File: src/rtl/tile_pkg.sv
`default_nettype none
// ============================================================================
// Module      : tile_pkg
// Description : Shared types and constants for the tile blitter.
// Revision    : 1.0 - initial release
// ============================================================================
package tile_pkg;

    // Blitter control states
    typedef enum logic [2:0] {
        IDLE  = 3'd0,
        FETCH = 3'd1,
        EMIT  = 3'd2,
        ADV   = 3'd3,
        DONE  = 3'd4
    } state_t;

    // Each pixel is stored as R, G, B bytes in consecutive ROM locations
    localparam int BYTES_PER_PIX = 3;

    // Magenta is the conventional transparent key
    localparam logic [23:0] DEFAULT_KEY_RGB = 24'hFF00FF;

endpackage : tile_pkg
`default_nettype wire

File: src/rtl/tile_addr_gen.sv
`default_nettype none
// ============================================================================
// Module      : tile_addr_gen
// Description : Destination col/row raster counters, flip mapping and the
//               3*(srow*TILE_W+scol) byte offset of the pixel to fetch next.
// Revision    : 1.0 - initial release
// ============================================================================
module tile_addr_gen
    import tile_pkg::*;
#(
    parameter int TILE_W = 8,
    parameter int TILE_H = 8,
    parameter int ADDR_W = 12
) (
    input  logic                      clk,
    input  logic                      resetn,
    input  logic                      clear,
    input  logic                      step,
    input  logic                      flip_x,
    input  logic                      flip_y,
    output logic [$clog2(TILE_W)-1:0] col,
    output logic [$clog2(TILE_H)-1:0] row,
    output logic                      last,
    output logic [ADDR_W-1:0]         offset
);

    localparam int                   c_COL_W   = $clog2(TILE_W);
    localparam int                   c_ROW_W   = $clog2(TILE_H);
    localparam logic [c_COL_W-1:0]   c_COL_MAX = c_COL_W'(TILE_W - 1);
    localparam logic [c_ROW_W-1:0]   c_ROW_MAX = c_ROW_W'(TILE_H - 1);

    logic [c_COL_W-1:0]         r_col;
    logic [c_ROW_W-1:0]         r_row;
    logic [c_COL_W-1:0]         w_nxt_col;
    logic [c_ROW_W-1:0]         w_nxt_row;
    logic [c_COL_W-1:0]         w_sel_col;
    logic [c_ROW_W-1:0]         w_sel_row;
    logic [c_COL_W-1:0]         w_scol;
    logic [c_ROW_W-1:0]         w_srow;
    logic [c_COL_W+c_ROW_W-1:0] w_idx;
    logic [ADDR_W-1:0]          w_idx_ext;

    // Raster counters: held at the origin while idle, col runs fastest
    always_ff @(posedge clk or negedge resetn) begin
        if (!resetn) begin
            r_col <= '0;
            r_row <= '0;
        end else if (clear) begin
            r_col <= '0;
            r_row <= '0;
        end else if (step) begin
            r_col <= w_nxt_col;
            r_row <= w_nxt_row;
        end
    end

    // Offset of the pixel about to be fetched: the origin when idle,
    // otherwise the raster successor of the current position. With
    // power-of-two sizes, W-1-c is ~c and srow*W+scol is a concatenation.
    always_comb begin
        w_nxt_col = r_col + c_COL_W'(1);
        w_nxt_row = (r_col == c_COL_MAX) ? r_row + c_ROW_W'(1) : r_row;
        w_sel_col = clear ? '0 : w_nxt_col;
        w_sel_row = clear ? '0 : w_nxt_row;
        w_scol    = flip_x ? ~w_sel_col : w_sel_col;
        w_srow    = flip_y ? ~w_sel_row : w_sel_row;
        w_idx     = {w_srow, w_scol};
        w_idx_ext = ADDR_W'(w_idx);
        offset    = (w_idx_ext << 1) + w_idx_ext;
    end

    assign col  = r_col;
    assign row  = r_row;
    assign last = (r_col == c_COL_MAX) && (r_row == c_ROW_MAX);

endmodule : tile_addr_gen
`default_nettype wire

File: src/rtl/tile_blitter.sv
`default_nettype none
// ============================================================================
// Module      : tile_blitter
// Description : Copies a TILE_W x TILE_H RGB tile from a byte-wide ROM to a
//               valid/ready pixel-write stream, with flips, colour keying
//               and a configurable ROM read latency.
// Revision    : 1.0 - initial release
// ============================================================================
module tile_blitter
    import tile_pkg::*;
#(
    parameter int          TILE_W      = 8,
    parameter int          TILE_H      = 8,
    parameter int          COORD_W     = 8,
    parameter int          ADDR_W      = 12,
    parameter int          ROM_LATENCY = 1,
    parameter logic [23:0] KEY_RGB     = DEFAULT_KEY_RGB
) (
    input  logic               clk,
    input  logic               resetn,
    input  logic               start,
    input  logic [ADDR_W-1:0]  tile_base,
    input  logic [COORD_W-1:0] x_pos,
    input  logic [COORD_W-1:0] y_pos,
    input  logic               flip_x,
    input  logic               flip_y,
    input  logic               key_en,
    output logic [ADDR_W-1:0]  rom_addr,
    input  logic [7:0]         rom_data,
    output logic               pix_valid,
    input  logic               pix_ready,
    output logic [COORD_W-1:0] pix_x,
    output logic [COORD_W-1:0] pix_y,
    output logic [23:0]        pix_rgb,
    output logic               busy,
    output logic               done
);

    localparam int c_COL_W = $clog2(TILE_W);
    localparam int c_ROW_W = $clog2(TILE_H);

    state_t               r_state;
    state_t               w_state_nxt;

    logic [ADDR_W-1:0]    r_base;
    logic [COORD_W-1:0]   r_x;
    logic [COORD_W-1:0]   r_y;
    logic                 r_flip_x;
    logic                 r_flip_y;
    logic                 r_key_en;

    logic [1:0]           r_issue;
    logic [ROM_LATENCY-1:0] r_tag_vld;
    logic [1:0]           r_tag_slot [ROM_LATENCY];
    logic [7:0]           r_red;
    logic [7:0]           r_grn;

    logic                 w_idle;
    logic                 w_start;
    logic                 w_fetch;
    logic                 w_issue;
    logic                 w_load_addr;
    logic                 w_fx_sel;
    logic                 w_fy_sel;
    logic [ADDR_W-1:0]    w_base_sel;
    logic [ADDR_W-1:0]    w_offset;
    logic [c_COL_W-1:0]   w_col;
    logic [c_ROW_W-1:0]   w_row;
    logic                 w_last;
    logic                 w_cap_vld;
    logic [1:0]           w_cap_slot;
    logic                 w_cap_b;
    logic [23:0]          w_rgb;
    logic                 w_keyed;

    assign w_idle   = (r_state == IDLE);
    assign w_start  = w_idle && start;
    assign w_fetch  = (r_state == FETCH);
    assign w_issue  = w_fetch && (r_issue < 2'(BYTES_PER_PIX));

    // While idle the first address is formed straight from the request inputs
    assign w_fx_sel   = w_idle ? flip_x    : r_flip_x;
    assign w_fy_sel   = w_idle ? flip_y    : r_flip_y;
    assign w_base_sel = w_idle ? tile_base : r_base;
    assign w_load_addr = w_start || ((r_state == ADV) && !w_last);

    tile_addr_gen #(
        .TILE_W (TILE_W),
        .TILE_H (TILE_H),
        .ADDR_W (ADDR_W)
    ) u_addr_gen (
        .clk    (clk),
        .resetn (resetn),
        .clear  (w_idle),
        .step   ((r_state == ADV) && !w_last),
        .flip_x (w_fx_sel),
        .flip_y (w_fy_sel),
        .col    (w_col),
        .row    (w_row),
        .last   (w_last),
        .offset (w_offset)
    );

    assign w_cap_vld  = r_tag_vld[ROM_LATENCY-1];
    assign w_cap_slot = r_tag_slot[ROM_LATENCY-1];
    assign w_cap_b    = w_cap_vld && (w_cap_slot == 2'd2);
    assign w_rgb      = {r_red, r_grn, rom_data};
    assign w_keyed    = r_key_en && (w_rgb == KEY_RGB);

    // Request parameters are captured once when a draw is accepted
    always_ff @(posedge clk or negedge resetn) begin
        if (!resetn) begin
            r_base   <= '0;
            r_x      <= '0;
            r_y      <= '0;
            r_flip_x <= 1'b0;
            r_flip_y <= 1'b0;
            r_key_en <= 1'b0;
        end else if (w_start) begin
            r_base   <= tile_base;
            r_x      <= x_pos;
            r_y      <= y_pos;
            r_flip_x <= flip_x;
            r_flip_y <= flip_y;
            r_key_en <= key_en;
        end
    end

    // State register
    always_ff @(posedge clk or negedge resetn) begin
        if (!resetn) begin
            r_state <= IDLE;
        end else begin
            r_state <= w_state_nxt;
        end
    end

    // Next-state logic; FETCH ends on the cycle the B byte is captured
    always_comb begin
        w_state_nxt = r_state;
        case (r_state)
            IDLE:    if (start)     w_state_nxt = FETCH;
            FETCH:   if (w_cap_b)   w_state_nxt = w_keyed ? ADV : EMIT;
            EMIT:    if (pix_ready) w_state_nxt = ADV;
            ADV:     w_state_nxt = w_last ? DONE : FETCH;
            DONE:    w_state_nxt = IDLE;
            default: w_state_nxt = IDLE;
        endcase
    end

    // Byte-issue counter: R, G, B addresses go out on FETCH cycles 0..2
    always_ff @(posedge clk or negedge resetn) begin
        if (!resetn) begin
            r_issue <= '0;
        end else if (!w_fetch) begin
            r_issue <= '0;
        end else if (w_issue) begin
            r_issue <= r_issue + 2'd1;
        end
    end

    // ROM address: pixel base on entry to FETCH, then +1 for G and B
    always_ff @(posedge clk or negedge resetn) begin
        if (!resetn) begin
            rom_addr <= '0;
        end else if (w_load_addr) begin
            rom_addr <= w_base_sel + w_offset;
        end else if (w_fetch && (r_issue < 2'(BYTES_PER_PIX - 1))) begin
            rom_addr <= rom_addr + ADDR_W'(1);
        end
    end

    // Latency pipe tagging which colour slot each returning byte belongs to
    always_ff @(posedge clk or negedge resetn) begin
        if (!resetn) begin
            r_tag_vld <= '0;
            for (int i = 0; i < ROM_LATENCY; i++) begin
                r_tag_slot[i] <= '0;
            end
        end else begin
            r_tag_vld[0]  <= w_issue;
            r_tag_slot[0] <= r_issue;
            for (int i = 1; i < ROM_LATENCY; i++) begin
                r_tag_vld[i]  <= r_tag_vld[i-1];
                r_tag_slot[i] <= r_tag_slot[i-1];
            end
        end
    end

    // Hold R and G until B arrives and the pixel can be judged as a whole
    always_ff @(posedge clk or negedge resetn) begin
        if (!resetn) begin
            r_red <= '0;
            r_grn <= '0;
        end else if (w_cap_vld) begin
            if (w_cap_slot == 2'd0) r_red <= rom_data;
            if (w_cap_slot == 2'd1) r_grn <= rom_data;
        end
    end

    // Pixel output registers, loaded when an opaque pixel enters EMIT and
    // otherwise held, so they stay stable through back-pressure
    always_ff @(posedge clk or negedge resetn) begin
        if (!resetn) begin
            pix_x   <= '0;
            pix_y   <= '0;
            pix_rgb <= '0;
        end else if (w_cap_b && w_fetch && !w_keyed) begin
            pix_x   <= r_x + COORD_W'(w_col);
            pix_y   <= r_y + COORD_W'(w_row);
            pix_rgb <= w_rgb;
        end
    end

    assign pix_valid = (r_state == EMIT);
    assign busy      = !w_idle;
    assign done      = (r_state == DONE);

endmodule : tile_blitter
`default_nettype wire

File: config.mk
export PLATFORM = asap7
export DESIGN_NAME = tile_blitter
export DESIGN_NICKNAME = d
export VERILOG_FILES = /design/src/rtl/tile_pkg.sv /design/src/rtl/tile_addr_gen.sv /design/src/rtl/tile_blitter.sv
export SDC_FILE = /design/constraint.sdc
export NUM_CORES = 1
export LEC_CHECK = 0
export ABC_AREA = 1
export BUFFER_PORTS_ARGS = -buffer_cell BUFx2_ASAP7_75t_R
export CAP_MARGIN = 20
export CORE_ASPECT_RATIO = 2
export CORE_MARGIN = 1.5
export CORE_UTILIZATION = 59
export CORNER = TC
export DETAILED_ROUTE_END_ITERATION = 10
export GPL_TIMING_DRIVEN = 1
export PLACE_DENSITY = 0.83
export SLEW_MARGIN = 20
export SYNTH_ARGS = -nofsm -noshare
export SYNTH_HDL_FRONTEND = slang
export SYNTH_SLANG_ARGS = --single-unit
File: constraint.sdc
# times in ps, capacitances in fF
create_clock -name clk -period 720 [get_ports clk]
set_input_delay 108 -clock clk [delete_from_list [all_inputs] [get_ports clk]]
set_output_delay 108 -clock clk [all_outputs]
set_load 10 [all_outputs]
==> flow_metrics.tcl, run 1 <==
set metrics [dict create \
    min_period_ps 611 \
    ys_seq_elements 113 \
    critical_path_required_ps 794 \
    drt_iter0_drc 88 \
    netlist_area_um2 97.1 \
    period_share 0.849 \
    drt-total-wl_mm 1.94 \
    grtUsageTotal 0.0945 \
    layout_common_cells "INVx1 (128), DFFASRHQNx1 (113), TIEHIx1 (113)" \
    clk_latency_ps 83 \
    seq_area_um2 42.8 \
    hold_class "in -> reg" \
    diodes 0 \
    fillers 878 \
    cp_num_buf_inv 5 \
    worst_path_max_delay_cell "DFFASRHQNx1" \
    yosysTopAreaCellShare 0.441 \
    cp-end-kind "register" \
    wl_m2_um 573 \
    cts_sinks 113 \
    power.density_nw_per_um2 12900 \
    worst_pin_slew_ps 221 \
    avgSynthCellArea_um2 0.134 \
    crit_path_start_kind "register" \
    syn_inst 727 \
    first_global_vias 6317 \
    synth_warnings 1 \
    mostFrequentLayoutCell "INVx1" \
    vias_per_cell 6.17 \
    critPathKind "reg -> reg" \
    hold_viol 0 \
    hpwl_mm 1.53 \
    power.leakage_nw 74.1 \
    final_core_util 0.722 \
    drive_above_1_share 0.232 \
    numCtsBuffers 17 \
    cts_tree "done" \
    postCtsSetupRepairBufs 0 \
    path_clk_slew_ps 15 \
    synthToLayoutAreaGrowth_pct 19.5 \
    cts.repair.resized 0 \
    gp_congestion 0.556 \
    async_flop_share 1.00 \
    rsz0062_at_grt "no" \
    hold_buffers 0 \
    cts.root.buffer_cell "BUFx4" \
    fmax_ghz 1.64 \
    multiInputGateArea_um2 46.2 \
    wire_per_inst_um 1.80 \
    fin_skew_ps 5.54 \
    fin_nets 980 \
    synth_ff_type "DFFASRHQNx1" \
    final-setup-viol-count 0 \
    ys_seq_area_frac 0.441 \
    slew_viol_final 0 \
    cp.arrival_ps 686 \
    run_status "completed" \
    yosys.cell_types.count 33 \
    setup-tns-final_ps 0 \
    crit_top_cell "INVx1" \
    die_h_um 21.1 \
    worst_slack_ps 109 \
    fp.coreArea_um2 161 \
    fin_area_um2 116 \
    routed-wl-m4_um 153 \
    peakVddDrop_v 0.00388 \
    drtAntennaViolNets 0 \
    place_area_um2 111 \
    num_vias 6628 \
    rows 66 \
    grt_overflow_total 0 \
    path_delay_family "buffers and inverters" \
    ioPinCount 98 \
    synth.area.top_cells "DFFASRHQNx1 (44%), AO21x1 (9.6%), NOR2x1 (9.1%)" \
    slowest_delay_ps 104 \
    fin_cells 1074 \
    max-cap-violations 0 \
    critPathMaxFanout 16 \
    drcViolationCount 0 \
    placed_cells 1042 \
    die_area_um2 255 \
    start_util 0.604 \
    grt_first_pass_wirelength_mm 3.13 \
    dp_slack_ps 118 \
    firstDrtPassIters 4 \
    grt_max_degree 68 \
    wl_m3_mm 1.13 \
    cp_cell_sequence "INVx1 -> NOR2x2 -> AOI21x1 -> XOR2x2 -> INVx1 -> XOR2x2 -> FAx1 -> INVx1 -> FAx1 -> INVx1 -> AOI21x1 -> OAI21x1 -> INVx1 -> FAx1 -> AO21x1 -> OA211x2" \
    yosysTopAreaCell "DFFASRHQNx1" \
    clockBufferDepth 2 \
    h-tree-depth 4 \
    port_buffers 97 \
    slew_headroom 0.309 \
    die_width_um 12.1 \
]
## metal layers
metal | GRT usage | share of wire
M3 | 0.225 | 0.59
M5 | 0.0334 | 0.039
M4 | 0.0277 | 0.079
M7 | 0 | 0
M6 | 0 | 0
M2 | 0.169 | 0.30
## final cells by class
type                    instances  share of cell area
multi-input cells             452               0.398
flip-flops and latches        113               0.369
repair buffers                101              0.0641
inverters                     131              0.0498
tie cells                     113              0.0426
clock buffers                  21              0.0347
well taps                     132              0.0332
clock inverters                11             0.00817
## where the power goes
group / internal [mW] / leakage (nW) / total (mW) / switching (mW)
Combinational: 0.335 / 47.7 / 0.905 / 0.570
Clock: 0.121 / 7.05 / 0.206 / 0.0841
Sequential: 0.312 / 19.4 / 0.383 / 0.0704
## synthesized netlist by cell type (all sizes together) (5+ instances only)
cell type,number
AO32,5
OA21,19
NAND3,6
BUF,30
NOR2,105
FA,8
AOI21,31
XNOR2,5
INV,131
DFFASRHQN,113
AO21,107
OR3,13
AND3,16
AND2,31
NAND2,38
OAI21,34
XOR2,20
## flip-flops by register name, summed over array words and instances, names as in the netlist, 2 cells and up
name and cells:
pix_y 8, r_base 12, r_state 3, r_grn 8, pix_rgb 24, u_addr_gen.col 3, rom_addr 12, u_addr_gen.row 3
r_tag_slot 2, r_red 8, r_y 8, pix_x 8, r_issue 2, r_x 8
## worst paths after layout
check / startpoint / endpoint / slack (ps) / cells after the start
worst max-delay path: r_state[2]$_DFFE_PN0P_ / rom_addr[6]$_DFFE_PN0P_ / 109 / 16
worst min-delay path: y_pos[0] / r_y[0]$_DFFE_PN0P_ / 45 / 2
worst max register to register: r_state[2]$_DFFE_PN0P_ / rom_addr[6]$_DFFE_PN0P_ / 109 / 16
worst min register to register: pix_x[0]$_DFFE_PN0P_ / pix_x[0]$_DFFE_PN0P_ / 57 / 1
max in group asynchronous: resetn / u_addr_gen.row[0]$_DFFE_PN0P_ / 505 / 2
min in group asynchronous: resetn / pix_rgb[8]$_DFFE_PN0P_ / 56 / 1
## kinds of logic (layout without fill, tap and decap cells)
| logic type | Yosys count | after routing | synth area share |
|---|---|---|---|
| flops | 113 | 113 | 0.441 |
| xor+xnor | 25 | 25 | 0.0416 |
| other cells | 1 | 113 | 0.000451 |
| compound gates | 199 | 199 | 0.205 |
| buf+inv | 161 | 264 | 0.0826 |
| fa+ha+maj | 8 | 8 | 0.0168 |
| simple gates | 220 | 220 | 0.212 |
## through the flow
step,hold slack (ps),power [mW]
after floorplan,54.8,1.17
final,44.9,1.49
after detailed placement,57.4,1.29
after global routing,38.8,1.54
after CTS,41.7,1.50
after global placement,56.5,1.28
No activity file was read; power rests on OpenSTA's default activity.
==> run 2, diff against run 1 <==
--- a/config.mk
+++ b/config.mk
@@ -5,16 +5,16 @@
 export SDC_FILE = /design/constraint.sdc
 export NUM_CORES = 1
 export LEC_CHECK = 0
-export ABC_AREA = 1
+export ABC_AREA = 0
 export BUFFER_PORTS_ARGS = -buffer_cell BUFx2_ASAP7_75t_R
 export CAP_MARGIN = 20
 export CORE_ASPECT_RATIO = 2
 export CORE_MARGIN = 1.5
-export CORE_UTILIZATION = 59
+export CORE_UTILIZATION = 53
 export CORNER = TC
 export DETAILED_ROUTE_END_ITERATION = 10
 export GPL_TIMING_DRIVEN = 1
-export PLACE_DENSITY = 0.83
+export PLACE_DENSITY = 0.79
 export SLEW_MARGIN = 20
 export SYNTH_ARGS = -nofsm -noshare
 export SYNTH_HDL_FRONTEND = slang
==> constraint.sdc (replaced) <==
# times in ps, capacitances in fF
create_clock -name clk -period 550 [get_ports clk]
set_input_delay 82.5 -clock clk [delete_from_list [all_inputs] [get_ports clk]]
set_output_delay 82.5 -clock clk [all_outputs]
set_load 10 [all_outputs]
==> run 2 against run 1 <==
Clock power increased by 37%. Sequential share of layout area grew 0.42 points. Combinational power is 20% higher. Critical path depth is 1 higher. Total power is 26% higher. Synthesized area shrank 2.3%. Core utilization decreased by 6.7 points. Critical endpoint is now rom_addr[7]$_DFFE_PN0P_. Clock skew shrank 0.21 ps.
==> flow_metrics.tcl, run 2 <==
set metrics [dict create \
    drive_above_1_share 0.308 \
    grt_overflow_total 0 \
    fmax_ghz 1.87 \
    yosysTopAreaCell "DFFASRHQNx1" \
    critPathKind "reg -> reg" \
    routed-wl-m4_um 134 \
    drtAntennaViolNets 0 \
    synth_ff_type "DFFASRHQNx1" \
    hpwl_mm 1.41 \
    synth.most_common_cell "DFFASRHQNx1" \
    ys_seq_area_frac 0.452 \
    run_status "completed" \
    clk_latency_ps 83 \
    cp-end-kind "register" \
    clockBufferDepth 2 \
    rsz0062_at_grt "no" \
    regMostFlops "pix_rgb" \
    cts_tree "done" \
    largest_reg_flops 24 \
    netlist_top_cells_count "DFFASRHQNx1 (113), INVx1 (98), AO21x1 (82)" \
    fin_nets 927 \
    async_flop_share 1.00 \
    power.leakage_nw 74.7 \
    start_util 0.542 \
    max-cap-violations 0 \
    drt-total-wl_mm 1.81 \
    num_vias 6173 \
    yosys.cell_types.count 43 \
    period_share 0.970 \
    final-setup-viol-count 0 \
    worst_pin_slew_ps 245 \
    hold_viol 0 \
    die_h_um 21.9 \
    drcViolationCount 0 \
    vias_per_cell 6.01 \
    reg.largest.list "pix_rgb x24, r_base x12, rom_addr x12" \
    slew_headroom 0.236 \
    synth.area.top_cells "DFFASRHQNx1 (45%), AO21x1 (7.6%), NOR2x1 (6.2%)" \
    port_buffers 97 \
    cp.arrival_ps 596 \
    wire_per_inst_um 1.76 \
    numCtsBuffers 17 \
    h-tree-depth 4 \
    fillers 968 \
    multiInputGateArea_um2 44.3 \
    grt_max_degree 81 \
    avgSynthCellArea_um2 0.143 \
    first_global_vias 5805 \
    gp_congestion 0.525 \
    ioPinCount 98 \
    layout_common_cells "DFFASRHQNx1 (113), TIEHIx1 (113), BUFx2 (98)" \
    path_clk_slew_ps 14 \
    dp_slack_ps 12.1 \
    ys_seq_elements 113 \
    final_core_util 0.655 \
    netlist_area_um2 94.8 \
    critPathMaxFanout 9 \
    worst_slack_ps 16.4 \
    wl_m2_um 575 \
    peakVddDrop_v 0.00609 \
    diodes 0 \
    placed_cells 991 \
    hold_class "in -> async" \
    cts_sinks 113 \
    crit_path_start_kind "register" \
    grtUsageTotal 0.0830 \
    grt_first_pass_wirelength_mm 2.89 \
    syn_inst 664 \
    drt_iter0_drc 100 \
    synth_warnings 1 \
    seq_area_um2 42.8 \
    die_area_um2 273 \
    fin_cells 1027 \
    slew_viol_final 0 \
    power.density_nw_per_um2 16400 \
    critical_path_required_ps 612 \
    yosysTopAreaCellShare 0.452 \
    rows 69 \
    fp.coreArea_um2 175 \
    die_width_um 12.5 \
    wl_m3_mm 1.04 \
    firstDrtPassIters 4 \
    hold_buffers 0 \
    synthToLayoutAreaGrowth_pct 21.0 \
    cts.root.buffer_cell "BUFx4" \
    min_period_ps 534 \
    fin_skew_ps 5.32 \
]
-- run 2: cell count changes after synthesis, moves of 22 or more --
cell and change:
XNOR2x2 +25, AOI21x1 -22, AO21x1 -25, INVx1 -30, NOR2x1 -34, OA21x2 +24
OAI21x1 -23
-- run 2: cell type report --
class	count	area share
multi-input combinational	416	0.386
tie	113	0.0431
timing repair buffer	116	0.0773
tap	138	0.0351
sequential	113	0.374
inverter	99	0.0383
clock buffer	26	0.0418
clock inverter	6	0.00445
-- run 2: cells by family after synthesis --
| family | synth area share |
|---|---|
| XOR/XNOR | 0.0715 |
| AND/OR/NAND/NOR | 0.189 |
| buffers and inverters | 0.0804 |
| flip-flops | 0.452 |
| AO/OA/AOI/OAI | 0.186 |
| adder cells (fa/ha/maj) | 0.0214 |
| other | 0.000461 |
-- run 2: timing repair --
item / 4_1_cts / 5_1_grt
setup buffers: 0 / 4
endpoints found under the setup margin: 0 / 1
gates resized for setup: 0 / 2
-- run 2: final timing paths --
check | start | to | slack, ps | depth (start not counted)
setup reg to reg | u_addr_gen.col[0]$_DFFE_PN0P_ | rom_addr[7]$_DFFE_PN0P_ | 16 | 17
hold / removal | resetn | pix_rgb[3]$_DFFE_PN0P_ | 10 | 1
hold reg to reg | pix_y[4]$_DFFE_PN0P_ | pix_y[4]$_DFFE_PN0P_ | 58 | 1
min in group clk | x_pos[7] | r_x[7]$_DFFE_PN0P_ | 20 | 2
max in group asynchronous | resetn | r_base[9]$_DFFE_PN0P_ | 411 | 2
setup / recovery | u_addr_gen.col[0]$_DFFE_PN0P_ | rom_addr[7]$_DFFE_PN0P_ | 16 | 17
-- run 2: critical path: stages (launching register included) --
cell	delay, ps
DFFASRHQNx1	77
BUFx3	39
INVx1	18
AND3x1	32
OA21x2	29
XNOR2x2	36
AO21x1	28
FAx1	26
INVx1	20
AO211x2	27
AO32x1	33
AND2x2	23
INVx2	9
FAx1	18
XNOR2x2	35
AND3x1	25
OA21x2	21
AO21x1	15
-- run 2: power breakdown --
group          total [mW]  switching [mW]  internal [mW]  leakage (nW)
sequential          0.504          0.0949          0.410          19.5
combinational        1.09           0.626          0.464          47.6
clock               0.283           0.103          0.180          7.56
total                1.88           0.823           1.05          74.7
-- run 2: layer usage --
metal	track usage	part of all wire	vias up
M5	0.0253	0.031	0
M7	0	0	-
M6	0	0	0
M1	-	-	2437
M3	0.193	0.58	278
M4	0.0236	0.074	68
M2	0.158	0.32	3390
-- run 2: per-stage QoR --
step | hold slack [ps] | power, mW | area, µm² | setup TNS (ps)
finish | 10.1 | 1.88 | 115 | 0
global route | 8.77 | 1.94 | 115 | 0
global placement | 58.2 | 1.58 | 109 | 0
CTS | 17.3 | 1.88 | 114 | 0
floorplan | 55.3 | 1.49 | 101 | -8.03
detailed placement | 58.5 | 1.59 | 109 | 0
